File: src/rtl/ce213_lab4_pkg.sv
// Shared definitions for the Count1 stimulus generator: state codes and default sizing.
package ce213_lab4_pkg;

  localparam int LEN_W_DEF      = 3;
  localparam int GAP_CYCLES_DEF = 1;

  typedef enum logic [1:0] {
    S_IDLE = 2'b00,
    S_ONES = 2'b01,
    S_GAP  = 2'b10
  } genState_t;

  // Counter must hold the longest run and the longest gap (up to 15).
  function automatic int cntWidth(input int lenW);
    return (lenW > 4) ? lenW : 4;
  endfunction

endpackage

File: src/rtl/gen_down_counter.sv
// Loadable decrement-by-1 counter; shared between the ONES and GAP phases of the generator.
module gen_down_counter #(
  parameter int WIDTH = 4
) (
  input  logic             Clock,
  input  logic             Resetn,
  input  logic             load,
  input  logic             dec,
  input  logic [WIDTH-1:0] loadValue,
  output logic [WIDTH-1:0] count,
  output logic             isOne
);

  logic [WIDTH-1:0] countReg;

  always_ff @(posedge Clock or negedge Resetn) begin
    if (!Resetn) begin
      countReg <= '0;
    end else if (load) begin
      countReg <= loadValue;
    end else if (dec && (countReg != '0)) begin
      countReg <= countReg - WIDTH'(1);
    end
  end

  assign count = countReg;
  assign isOne = (countReg == WIDTH'(1));

endmodule

File: src/rtl/ones_run_generator.sv
// Emits RunLen consecutive 1s on W, then GAP_CYCLES 0s with Done in the last gap cycle.
module ones_run_generator
  import ce213_lab4_pkg::*;
#(
  parameter int LEN_W      = LEN_W_DEF,
  parameter int GAP_CYCLES = GAP_CYCLES_DEF
) (
  input  logic             Clock,
  input  logic             Resetn,
  input  logic             Start,
  input  logic [LEN_W-1:0] RunLen,
  output logic             Ready,
  output logic             W,
  output logic             Done,
  output logic             Busy
);

  localparam int CNT_W = cntWidth(LEN_W);

  genState_t        stateReg;
  genState_t        stateNext;
  logic [CNT_W-1:0] count;
  logic [CNT_W-1:0] loadVal;
  logic             loadEn;
  logic             decEn;
  logic             isOne;
  logic             nextIsOne;
  logic             wReg;
  logic             doneReg;

  gen_down_counter #(
    .WIDTH(CNT_W)
  ) uCounter (
    .Clock    (Clock),
    .Resetn   (Resetn),
    .load     (loadEn),
    .dec      (decEn),
    .loadValue(loadVal),
    .count    (count),
    .isOne    (isOne)
  );

  always_ff @(posedge Clock or negedge Resetn) begin
    if (!Resetn) begin
      stateReg <= S_IDLE;
    end else begin
      stateReg <= stateNext;
    end
  end

  always_comb begin
    stateNext = stateReg;
    loadEn    = 1'b0;
    decEn     = 1'b0;
    loadVal   = '0;
    case (stateReg)
      S_IDLE: begin
        if (Start) begin
          loadEn = 1'b1;
          if (RunLen != '0) begin
            stateNext = S_ONES;
            loadVal   = CNT_W'(RunLen);
          end else begin
            stateNext = S_GAP;
            loadVal   = CNT_W'(GAP_CYCLES);
          end
        end
      end
      S_ONES: begin
        if (isOne) begin
          stateNext = S_GAP;
          loadEn    = 1'b1;
          loadVal   = CNT_W'(GAP_CYCLES);
        end else begin
          decEn = 1'b1;
        end
      end
      S_GAP: begin
        decEn = 1'b1;
        if (isOne) begin
          stateNext = S_IDLE;
        end
      end
      default: begin
        stateNext = S_IDLE;
        loadEn    = 1'b1;
      end
    endcase
  end

  // Look ahead at the counter so Done lands in the final gap cycle from a register.
  always_comb begin
    nextIsOne = 1'b0;
    if (loadEn) begin
      nextIsOne = (loadVal == CNT_W'(1));
    end else if (decEn) begin
      nextIsOne = (count == CNT_W'(2));
    end else begin
      nextIsOne = isOne;
    end
  end

  always_ff @(posedge Clock or negedge Resetn) begin
    if (!Resetn) begin
      wReg    <= 1'b0;
      doneReg <= 1'b0;
    end else begin
      wReg    <= (stateNext == S_ONES);
      doneReg <= (stateNext == S_GAP) && nextIsOne;
    end
  end

  assign Ready = (stateReg == S_IDLE);
  assign Busy  = ~Ready;
  assign W     = wReg;
  assign Done  = doneReg;

endmodule

File: config.mk
export PLATFORM = ihp-sg13g2
export DESIGN_NAME = ones_run_generator
export DESIGN_NICKNAME = d
export VERILOG_FILES = /design/src/rtl/ce213_lab4_pkg.sv /design/src/rtl/gen_down_counter.sv /design/src/rtl/ones_run_generator.sv
export SDC_FILE = /design/constraint.sdc
export NUM_CORES = 1
export LEC_CHECK = 0
export ABC_AREA = 0
export BUFFER_PORTS_ARGS = -buffer_cell sg13g2_buf_2
export CAP_MARGIN = 30
export CORE_AREA = 20 20 83 86
export DETAILED_ROUTE_END_ITERATION = 10
export DIE_AREA = 0 0 103 106
export GPL_ROUTABILITY_DRIVEN = 0
export SETUP_SLACK_MARGIN = 0.4
export SYNTH_ARGS = -nofsm -noshare
export SYNTH_HDL_FRONTEND = slang
export SYNTH_SLANG_ARGS = --single-unit
File: constraint.sdc
create_clock -name Clock -period 1.45 [get_ports Clock]
set_input_delay 0.2175 -clock Clock [delete_from_list [all_inputs] [get_ports Clock]]
set_output_delay 0.2175 -clock Clock [all_outputs]
set_load 0.01 [all_outputs]
=== Word-level counts from Yosys, hierarchy flattened ===
Index checks and enable logic that the tools add are counted.

* Bits in registers: 8
* Input port bits: 6
* Output and inout port bits: 4
* Logic and storage cells: 37

* Add/sub/neg operators: 1
* Eq/ne operators: 7
* Muxes and demuxes: 18
* Bitwise gates (word level): 1
* Reduce and logical (&&, ||, !) cells: 6

{| class="wikitable"
|+ Operator list
! cell !! count
|-
| $eq A4 B1 Y1 const B || 2
|-
| $mux W2 || 4
|-
| $mux W4 || 2
|-
| $mux W1 || 6
|-
| $mux W3 || 2
|-
| $pmux W2 S3 || 1
|-
| $pmux W3 S2 || 1
|-
| $eq A2 B1 Y1 const B || 2
|-
| $eq A2 B2 Y1 const B || 2
|-
| $eq A4 B2 Y1 const B || 1
|-
| $reduce_bool A4 Y1 || 1
|-
| $sub A4 B1 Y4 const B || 1
|-
| $pmux W1 S3 || 1
|-
| $reduce_bool A3 Y1 || 1
|-
| $logic_and A1 B1 Y1 || 2
|-
| $logic_not A2 Y1 || 1
|-
| $pmux W1 S2 || 1
|-
| $reduce_bool A2 Y1 || 1
|-
| $not A1 Y1 || 1
|}

=== Depth between registers and ports, before layout ===
Gate-level depths: netlist of run 1.

* Depth after elaboration: 7
* Mapped depth: 5
* Depth with buffers taken out: 4

=== Hierarchy ===
From an unflattened synthesis of run 1, not the netlist that was laid out.

* Cells, all modules: 60
* Area, all modules: 832.8 µm²

{| class="wikitable"
|+ Modules (own cells, without submodules)
! module !! instances !! cells each !! area each (µm²) !! seq. area each (µm²)
|-
| gen_down_counter || 1 || 27 || 417.3 || 196.0
|-
| ones_run_generator || 1 || 33 || 415.5 || 147.0
|}

=== Worst setup path after synthesis of run 1 ===
No wires, ideal clock.

* Kind: reg-to-reg
* Start: reg W (netlist name)
* End: reg uCounter.countReg[3], in the netlist uCounter.count[3]
* Library setup time: 0.122 ns
* Data arrival time: 0.679 ns
* Required time: 1.328 ns
* Path slack: 0.649 ns
* Cell stages (with the launch flop): 6
* Buffers on the path: 1
* Clock period less this slack: 0.801 ns
* Cell sequence: dfrbpq_1 -> buf_8 -> nor2b_2 -> nor2b_1 -> a22oi_1 -> nor2b_1

{| class="wikitable"
|+ RTL lines
! what !! RTL line !! RTL
|-
| end signal, assigned || gen_down_counter.sv:20 || <nowiki>countReg <= loadValue;</nowiki>
|-
| end signal, assigned || gen_down_counter.sv:22 || <nowiki>countReg <= countReg - WIDTH'(1);</nowiki>
|-
| end, declared || gen_down_counter.sv:14 || <nowiki>logic [WIDTH-1:0] countReg;</nowiki>
|}

=== Worst setup path in the final report of run 1 ===
* Start: reg uCounter.countReg[0], in the netlist uCounter.count[0]
* End: reg stateReg[1]

* Word-level cells in the longest chain between the ends: 3
* Elaborated cells between the ends (all ways): 4
* Classes of those cells: eq/ne (1); mux (3)

{| class="wikitable"
|+ RTL lines
! what !! RTL line !! RTL
|-
| $eq A4 B1 Y1 * || gen_down_counter.sv:27 || <nowiki>assign isOne = (countReg == WIDTH'(1));</nowiki>
|-
| $mux W2 (on tied branches) || ones_run_generator.sv:80, ones_run_generator.sv:70 ||
|-
| $pmux W2 S3 * || ones_run_generator.sv:56 || <nowiki>case (stateReg)</nowiki>
|-
| via stateNext[1] || ones_run_generator.sv:21 || <nowiki>genState_t stateNext;</nowiki>
|-
| end signal, assigned || ones_run_generator.sv:47 || <nowiki>stateReg <= stateNext;</nowiki>
|-
| end, declared || ones_run_generator.sv:20 || <nowiki>genState_t stateReg;</nowiki>
|}

The timed path passes the listed nets; every way through them passes the cells marked *.
A chain may end at the register's enable or synchronous reset.

==> results.sh, run 1 <==
export IMPL_power_density_mw_per_mm2=962
export IMPL_grtUsagemetal3_pct=3.26
export IMPL_htreeDepth=1
export IMPL_use_metal2_pct=6.02
export IMPL_numPortBuffers=9
export IMPL_ios=10
export IMPL_cts_root_buf="buf_2"
export IMPL_p_leak_uw=0.179
export IMPL_overflow=0
export IMPL_grt_pass1_vias=424
export IMPL_end_kind="flop"
export IMPL_synth_avg_cell_area_um2=14.4
export IMPL_cp_max_fo=8
export IMPL_drv_fanout=0
export IMPL_fp_row_count=16
export IMPL_clk_pin_slew_ns=0.05
export IMPL_final_cell_mix="buf_2, o21ai_1, dfrbpq_1"
export IMPL_dpl_hpwl_um=1290
export IMPL_grt_busiest_layer="Metal2"
export IMPL_antenna_cells=0
export IMPL_insertion_delay_ns=0.15
export IMPL_period_share_pct=62.7
export IMPL_wl_metal4_um=86
export IMPL_routed_wl_um=1650
export IMPL_cts_made_buffers=3
export IMPL_clock_fmax_mhz=1100
export IMPL_final_common_cell="buf_2"
export IMPL_syn_num_nets=66
export IMPL_drive_above_1_share_pct=23.3
export IMPL_synth_distinct_cells=23
export IMPL_drtAntennaViolNets=0
export IMPL_antenna_found_initial=0
export IMPL_worstPathRequired_ns=1.46
export IMPL_ir_drop_mv=3.44
export IMPL_worst_pin_slew_ns=0.181
export IMPL_die_height_um=106
export IMPL_finalWorstSetupSlack_ns=0.541
export IMPL_maxSlewHeadroom_pct=92.8
export IMPL_maxCapViolCount=0
export IMPL_die_w_um=103
export IMPL_metal4_usage_pct=0
export IMPL_tritoncts="built"
export IMPL_first_iter_violations=42
export IMPL_fp_coreArea_mm2=0.00377
export IMPL_n_fill_cell=271
export IMPL_wire_per_inst_um=22.6
export IMPL_first_pass_iters=4
export IMPL_run_status="finished clean"
export IMPL_grt_pass1_wl_um=2490
export IMPL_grt_setup_unrepaired="no"
export IMPL_finalCriticalPeriod_ns=0.909
export IMPL_area_growth_syn_to_layout_pct=9.87
export IMPL_cp_start_kind="flop"
export IMPL_wl_metal3_um=698
export IMPL_crit_type="reg -> reg"
export IMPL_grt_use_total_pct=2.22
export IMPL_drc_errors=0
export IMPL_clockBufferDepth=2
export IMPL_layout_nets=80
export IMPL_dieArea_mm2=0.0109
export IMPL_n_tap_cell=0
export IMPL_post_synth_instance_area_um2=864
export IMPL_holdBufCountCts=0
export IMPL_grt_start_max_net_pins=9
export IMPL_fin_tns_setup_ns=0
export IMPL_ys_ff_latch=7
export IMPL_pre_cts_ws_ns=0.589
export IMPL_clock_sinks=7
export IMPL_ys_seq_area_share_pct=39.7
export IMPL_min_path_type="in -> reg"
export IMPL_ys_flop_type="dfrbpq_1"
export IMPL_yosysWarnings=1
export IMPL_critPathArrivalTime_ns=0.91
export IMPL_wl_metal2_um=865
export IMPL_start_util_pct=22.9
export IMPL_finalMaxSlewViolations=0
export IMPL_finalSetupViolCount=0
export IMPL_synth_cells=60
export IMPL_via_per_inst=6.27
export IMPL_skew_ns=0.00440
export IMPL_vias=458
export IMPL_final_hold_violation_count=0
-- critical path: stages, from the launching register on --
cell and delay (ns):
dfrbpq_1 0.19, buf_1 0.16, nand3b_1 0.21, a221oi_1 0.20
-- registers in the layout (all words and copies together) (netlist names) --
name / count
Done: 1
W: 1
stateReg: 1
uCounter.count: 4
-- synthesized netlist by cell type, types with 2 or more instances --
library cell	number	area share (%)
buf_8	2	5.5
nand3_1	4	4.2
nor2b_1	3	3.2
dfrbpq_1	7	40
a21oi_1	2	2.1
nand3b_1	2	2.9
nor2_1	7	5.9
nand2_1	2	1.7
inv_1	3	1.9
o21ai_1	8	8.4
and2_1	2	2.1
nor3_1	5	5.3
a22oi_1	3	3.8
-- timing repair --
| item | in CTS | in global routing |
|---|---|---|
| resized for setup | 0 | 1 |
| setup endpoints to repair | 0 | 2 |
| setup buffers | 0 | 0 |
-- power breakdown --
part           switching, uW  total, uW  internal (uW)
Sequential              61.0        430            369
Combinational            215        393            177
Clock                   46.7       89.8           43.0
-- routing by layer --
metal	part of all wire (%)	vias to the layer above
Metal5	0	-
Metal4	5.2	0
Metal1	-	242
Metal3	42	13
Metal2	52	203
-- per-stage QoR --
| step | hold WS [ns] | util [%] | instance area, um^2 | std cells | total power (uW) |
|---|---|---|---|---|---|
| after floorplan | 0.296 | - | 864 | 60 | 751 |
| after global placement | 0.325 | 24.2 | 913 | 69 | 820 |
| after detailed placement | 0.323 | 24.2 | 913 | 69 | 819 |
| after CTS | 0.279 | 25.0 | 945 | 73 | 909 |
| after global routing | 0.283 | 25.1 | 949 | 73 | 971 |
| final | 0.287 | 25.1 | 949 | 73 | 913 |
-- layout make-up --
cell class / count / area (um^2) / share of cell area, %
Multi-Input combinational cell: 47 / 454 / 47.8
Timing Repair Buffer: 11 / 96.2 / 10.1
Clock inverter: 1 / 5.44 / 0.574
Sequential cell: 7 / 343 / 36.1
Clock buffer: 3 / 27.2 / 2.87
Inverter: 4 / 23.6 / 2.49
-- cell families (layout without fill, tap and decap cells) --
| kind of cell | Yosys count | in the layout | share of synthesized area, % |
|---|---|---|---|
| and+or+nand+nor | 32 | 32 | 34.5 |
| AOI/OAI and AO/OA | 14 | 14 | 16.0 |
| xor gates and xnor gates | 1 | 1 | 1.68 |
| DFF | 7 | 7 | 39.7 |
| buffers and inverters | 6 | 19 | 8.19 |
-- path summary, 6_finish.rpt --
check	startpoint	to	slack, ns	depth (start not counted)
max in group asynchronous	Resetn	stateReg[1]	1.12	1
min	RunLen[1]	uCounter.count[1]	0.29	3
min reg2reg	uCounter.count[3]	uCounter.count[3]	0.34	1
max	uCounter.count[0]	stateReg[1]	0.54	3
max reg2reg	uCounter.count[0]	stateReg[1]	0.54	3
min in group asynchronous	Resetn	uCounter.count[2]	0.31	1
Power figures use the tool's default switching activity.
==> run 2, diff against run 1 <==
- clock period: 1.45 -> 0.8 ns (I/O delays scaled with it)
==> results.sh, run 2 (synthesis results as in run 1) <==
export IMPL_run_status="finished with violations"
export IMPL_violations="negative setup slack"
export IMPL_tritoncts="built"
export IMPL_ir_drop_mv=5.91
export IMPL_drtAntennaViolNets=0
export IMPL_utilization_pct=32.5
export IMPL_grt_pass1_vias=525
export IMPL_fp_coreArea_mm2=0.00377
export IMPL_critPathTopFamily="flip-flops"
export IMPL_first_iter_violations=55
export IMPL_grt_setup_unrepaired="yes"
export IMPL_cts_made_buffers=3
export IMPL_worst_pin_slew_ns=0.172
export IMPL_n_tap_cell=0
export IMPL_vias=541
export IMPL_finalCriticalPeriod_ns=0.817
export IMPL_finalSetupViolCount=1
export IMPL_die_w_um=103
export IMPL_first_pass_iters=4
export IMPL_wire_per_inst_um=22.3
export IMPL_dieArea_mm2=0.0109
export IMPL_critPathArrivalTime_ns=0.85
export IMPL_min_path_type="in -> reg"
export IMPL_slowest_delay_ns=0.25
export IMPL_htreeDepth=1
export IMPL_placed_area_mm2=0.00101
export IMPL_maxSlewHeadroom_pct=93.1
export IMPL_clock_fmax_mhz=1220
export IMPL_cts_root_buf="buf_2"
export IMPL_routed_wl_um=2050
export IMPL_cp_start_kind="flop"
export IMPL_insertion_delay_ns=0.15
export IMPL_ios=10
export IMPL_fp_row_count=16
export IMPL_r2r_slack_ns=-0.02
export IMPL_holdBufCountCts=0
export IMPL_drc_errors=0
export IMPL_skew_ns=0.00113
export IMPL_dpl_hpwl_um=1470
export IMPL_grt_pass1_wl_um=3020
export IMPL_antenna_cells=0
export IMPL_largest_register_ff_count=4
export IMPL_hold_ws_ns=0.178
export IMPL_grt_start_max_net_pins=8
export IMPL_start_util_pct=22.9
export IMPL_area_growth_syn_to_layout_pct=41.8
export IMPL_fin_area_mm2=0.00122
export IMPL_maxCapViolCount=0
export IMPL_cp_cell_sequence="inv_4, nor4_2, a22oi_1, o21ai_1"
export IMPL_cp_max_fo=7
export IMPL_final_common_cell="buf_2"
export IMPL_period_share_pct=102
export IMPL_clock_sinks=7
export IMPL_path_buf_inv=1
export IMPL_die_height_um=106
export IMPL_slowest_stage="dfrbpq_2"
export IMPL_power_density_mw_per_mm2=1710
export IMPL_finalWorstSetupSlack_ns=-0.0171
export IMPL_final_hold_violation_count=0
export IMPL_p_leak_uw=0.168
export IMPL_finalMaxSlewViolations=0
export IMPL_numPortBuffers=9
export IMPL_worstPathRequired_ns=0.83
export IMPL_grt_use_total_pct=2.57
export IMPL_overflow=0
export IMPL_clk_pin_slew_ns=0.05
export IMPL_drive_above_1_share_pct=40.2
export IMPL_via_per_inst=5.88
export IMPL_clockBufferDepth=2
export IMPL_end_kind="flop"
export IMPL_layout_nets=99
export IMPL_final_cell_mix="buf_2, buf_1, o21ai_1"
export IMPL_antenna_found_initial=0
export IMPL_crit_type="reg -> reg"
export IMPL_drv_fanout=0
## run 2: cell types whose count changed in the layout (fill, tap and decap cells not counted), sizes merged
| cell | delta |
|---|---|
| buf | +19 |
## run 2: worst register-to-register path, delay by kind of cell, from the launching register on
family                 cells  stage delay, ns
flip-flops                 1            0.25
buffers and inverters      1            0.06
AND/OR/NAND/NOR            1            0.18
AO/OA/AOI/OAI              2            0.21
## run 2: cell type report
type                       count  area [um^2]
timing repair buffer          30          321
multi-input combinational     47          490
clock buffer                   3         27.2
clock inverter                 1         5.44
fill                         247         2550
inverter                       4         27.2
sequential                     7          354
## run 2: through the flow
stage | setup TNS [ns] | power, uW | worst slack [ns] | std cells
floorplan | 0 | 1390 | 0.0296 | 60
global placement | 0 | 1600 | 0.0379 | 79
detailed placement | 0 | 1610 | 0.0215 | 79
CTS | 0 | 1920 | 0.0172 | 89
global route | -0.147 | 2230 | -0.0543 | 92
finish | -0.0171 | 2100 | -0.0171 | 92
## run 2: final timing paths
check,startpoint,endpoint,cells past startpoint
hold / removal,RunLen[1],uCounter.count[1],3
setup / recovery,stateReg[1],Done,4
hold reg to reg,uCounter.count[3],uCounter.count[3],1
setup reg to reg,stateReg[1],Done,4
min in group asynchronous,Resetn,uCounter.count[0],1
max in group asynchronous,Resetn,uCounter.count[1],1
## run 2: timing repair
action | 4_1_cts | 5_1_grt
endpoints found under the setup margin | 11 | 11
pin swaps | 9 | 5
gates resized for setup | 10 | 9
setup buffers | 6 | 3
## run 2: report_power, final
part	switching, uW	internal [uW]
registers	127	692
logic	513	599
clock network	87.0	77.9
total	727	1370
## run 2: layer usage
metal	part of all wire (%)	vias up	track usage, %	wire, um
Metal2	62	252	7.31	1270
Metal1	-	280	-	-
Metal4	2.7	0	0	55
Metal5	0	-	0	0
Metal3	35	9	3.55	721
==> run 3, diff against run 2 <==
- CTS_BUF_LIST: not set -> sg13g2_buf_8
==> results.sh, run 3 (synthesis results as in run 1) <==
export IMPL_run_status="finished with violations"
export IMPL_violations="negative setup slack"
export IMPL_fp_row_count=16
export IMPL_finalMaxSlewViolations=0
export IMPL_die_w_um=103
export IMPL_r2r_slack_ns=-0.006
export IMPL_critPathArrivalTime_ns=0.80
export IMPL_vias=558
export IMPL_insertion_delay_ns=0.12
export IMPL_antenna_cells=0
export IMPL_drc_errors=0
export IMPL_grt_pass1_vias=524
export IMPL_n_fill_cell=243
export IMPL_grt_pass1_wl_um=3040
export IMPL_dpl_hpwl_um=1470
export IMPL_drv_fanout=0
export IMPL_final_cell_mix="buf_1, buf_2, o21ai_1, buf_8, dfrbpq_2"
export IMPL_clock_fmax_mhz=1240
export IMPL_pre_cts_ws_ns=0.0215
export IMPL_finalCriticalPeriod_ns=0.806
export IMPL_finalPower_uw=2330
export IMPL_overflow=0
export IMPL_start_util_pct=22.9
export IMPL_end_kind="flop"
export IMPL_largest_register_ff_count=4
export IMPL_maxCapViolCount=0
export IMPL_fin_area_mm2=0.00128
export IMPL_final_hold_violation_count=0
export IMPL_cp_max_fo=3
export IMPL_placed_area_mm2=0.00101
export IMPL_fp_coreArea_mm2=0.00377
export IMPL_die_height_um=106
export IMPL_cts_root_buf="buf_8"
export IMPL_antenna_found_initial=0
export IMPL_tritoncts="built"
export IMPL_ir_drop_mv=4.05
export IMPL_skew_ns=0.000264
export IMPL_crit_type="reg -> reg"
export IMPL_min_path_type="in -> reg"
export IMPL_area_growth_syn_to_layout_pct=48.5
export IMPL_p_leak_uw=0.166
export IMPL_wire_per_inst_um=21.5
export IMPL_power_density_mw_per_mm2=1820
export IMPL_clockBufferDepth=2
export IMPL_finalWorstSetupSlack_ns=-0.00647
export IMPL_grt_use_total_pct=2.54
export IMPL_numPortBuffers=9
export IMPL_worstPathRequired_ns=0.79
export IMPL_worst_pin_slew_ns=0.172
export IMPL_finalSetupViolCount=1
export IMPL_final_common_cell="buf_1"
export IMPL_via_per_inst=5.94
export IMPL_n_tap_cell=0
export IMPL_cp_start_kind="flop"
export IMPL_grt_setup_unrepaired="yes"
export IMPL_first_iter_violations=39
export IMPL_first_pass_iters=4
export IMPL_layout_nets=101
export IMPL_dieArea_mm2=0.0109
export IMPL_final_seq_area_um2=354
export IMPL_multiInputGateArea_um2=490
export IMPL_maxSlewHeadroom_pct=93.1
export IMPL_routed_wl_um=2020
export IMPL_ios=10
export IMPL_grt_start_max_net_pins=8
export IMPL_cts_made_buffers=3
export IMPL_period_share_pct=101
export IMPL_drive_above_1_share_pct=39.4
export IMPL_htreeDepth=1
export IMPL_drtAntennaViolNets=0
export IMPL_clock_sinks=7
export IMPL_clk_pin_slew_ns=0.02
[run 3: cell count changes in the layout (fill, tap and decap cells not counted)]
cell,change
buf_8,+3
nor2_1,-1
nor2_2,+1
buf_1,+2
nor2b_1,+1
buf_2,-3
nor2b_2,-1
[run 3: power by group]
part	switching (uW)	internal, uW	total [uW]
combinational	520	601	1120
clock	112	279	391
sequential	125	696	821
[run 3: layout make-up]
cell class	instances	area share, %
multi-input combinational	47	38.2
sequential	7	27.6
timing repair buffer	32	26.2
clock buffer	3	5.52
inverter	4	2.12
clock inverter	1	0.424
[run 3: routing by layer]
metal | wire, um | GRT usage, % | part of all wire, % | vias up
Metal1 | - | - | - | 288
Metal2 | 1190 | 7.26 | 59 | 255
Metal3 | 738 | 3.49 | 37 | 15
Metal4 | 86 | 0 | 4.3 | 0
Metal5 | 0 | 0 | 0 | -
[run 3: path summary, 6_finish.rpt]
check	start	end	depth (start not counted)
worst max-delay path	uCounter.count[3]	Done	5
worst min-delay path	Start	stateReg[1]	3
worst max register to register	uCounter.count[3]	Done	5
worst min register to register	uCounter.count[3]	uCounter.count[3]	1
max in group asynchronous	Resetn	uCounter.count[3]	1
min in group asynchronous	Resetn	uCounter.count[1]	1
[run 3: worst max-delay path, stage by stage, from the launching register on]
cell and delay, ns:
dfrbpq_2 0.19, buf_8 0.08, buf_8 0.07, nor4_2 0.12
a22oi_1 0.13, o21ai_1 0.09
[run 3: per-stage QoR]
| stage | std cells | utilization (%) | setup TNS (ns) | hold slack, ns |
|---|---|---|---|---|
| after detailed placement | 79 | 26.7 | 0 | 0.281 |
| final | 94 | 34.0 | -0.00647 | 0.227 |
| after global routing | 94 | 34.0 | -0.0791 | 0.234 |
| after floorplan | 60 | - | 0 | 0.217 |
| after CTS | 90 | 32.4 | 0 | 0.208 |
| after global placement | 79 | 26.7 | 0 | 0.283 |
[run 3: timing repair]
item                       CTS  global route
pin swaps                    6             4
hold buffers                 0             0
setup buffers                7             4
resized for setup           17             3
setup endpoints to repair   11            11
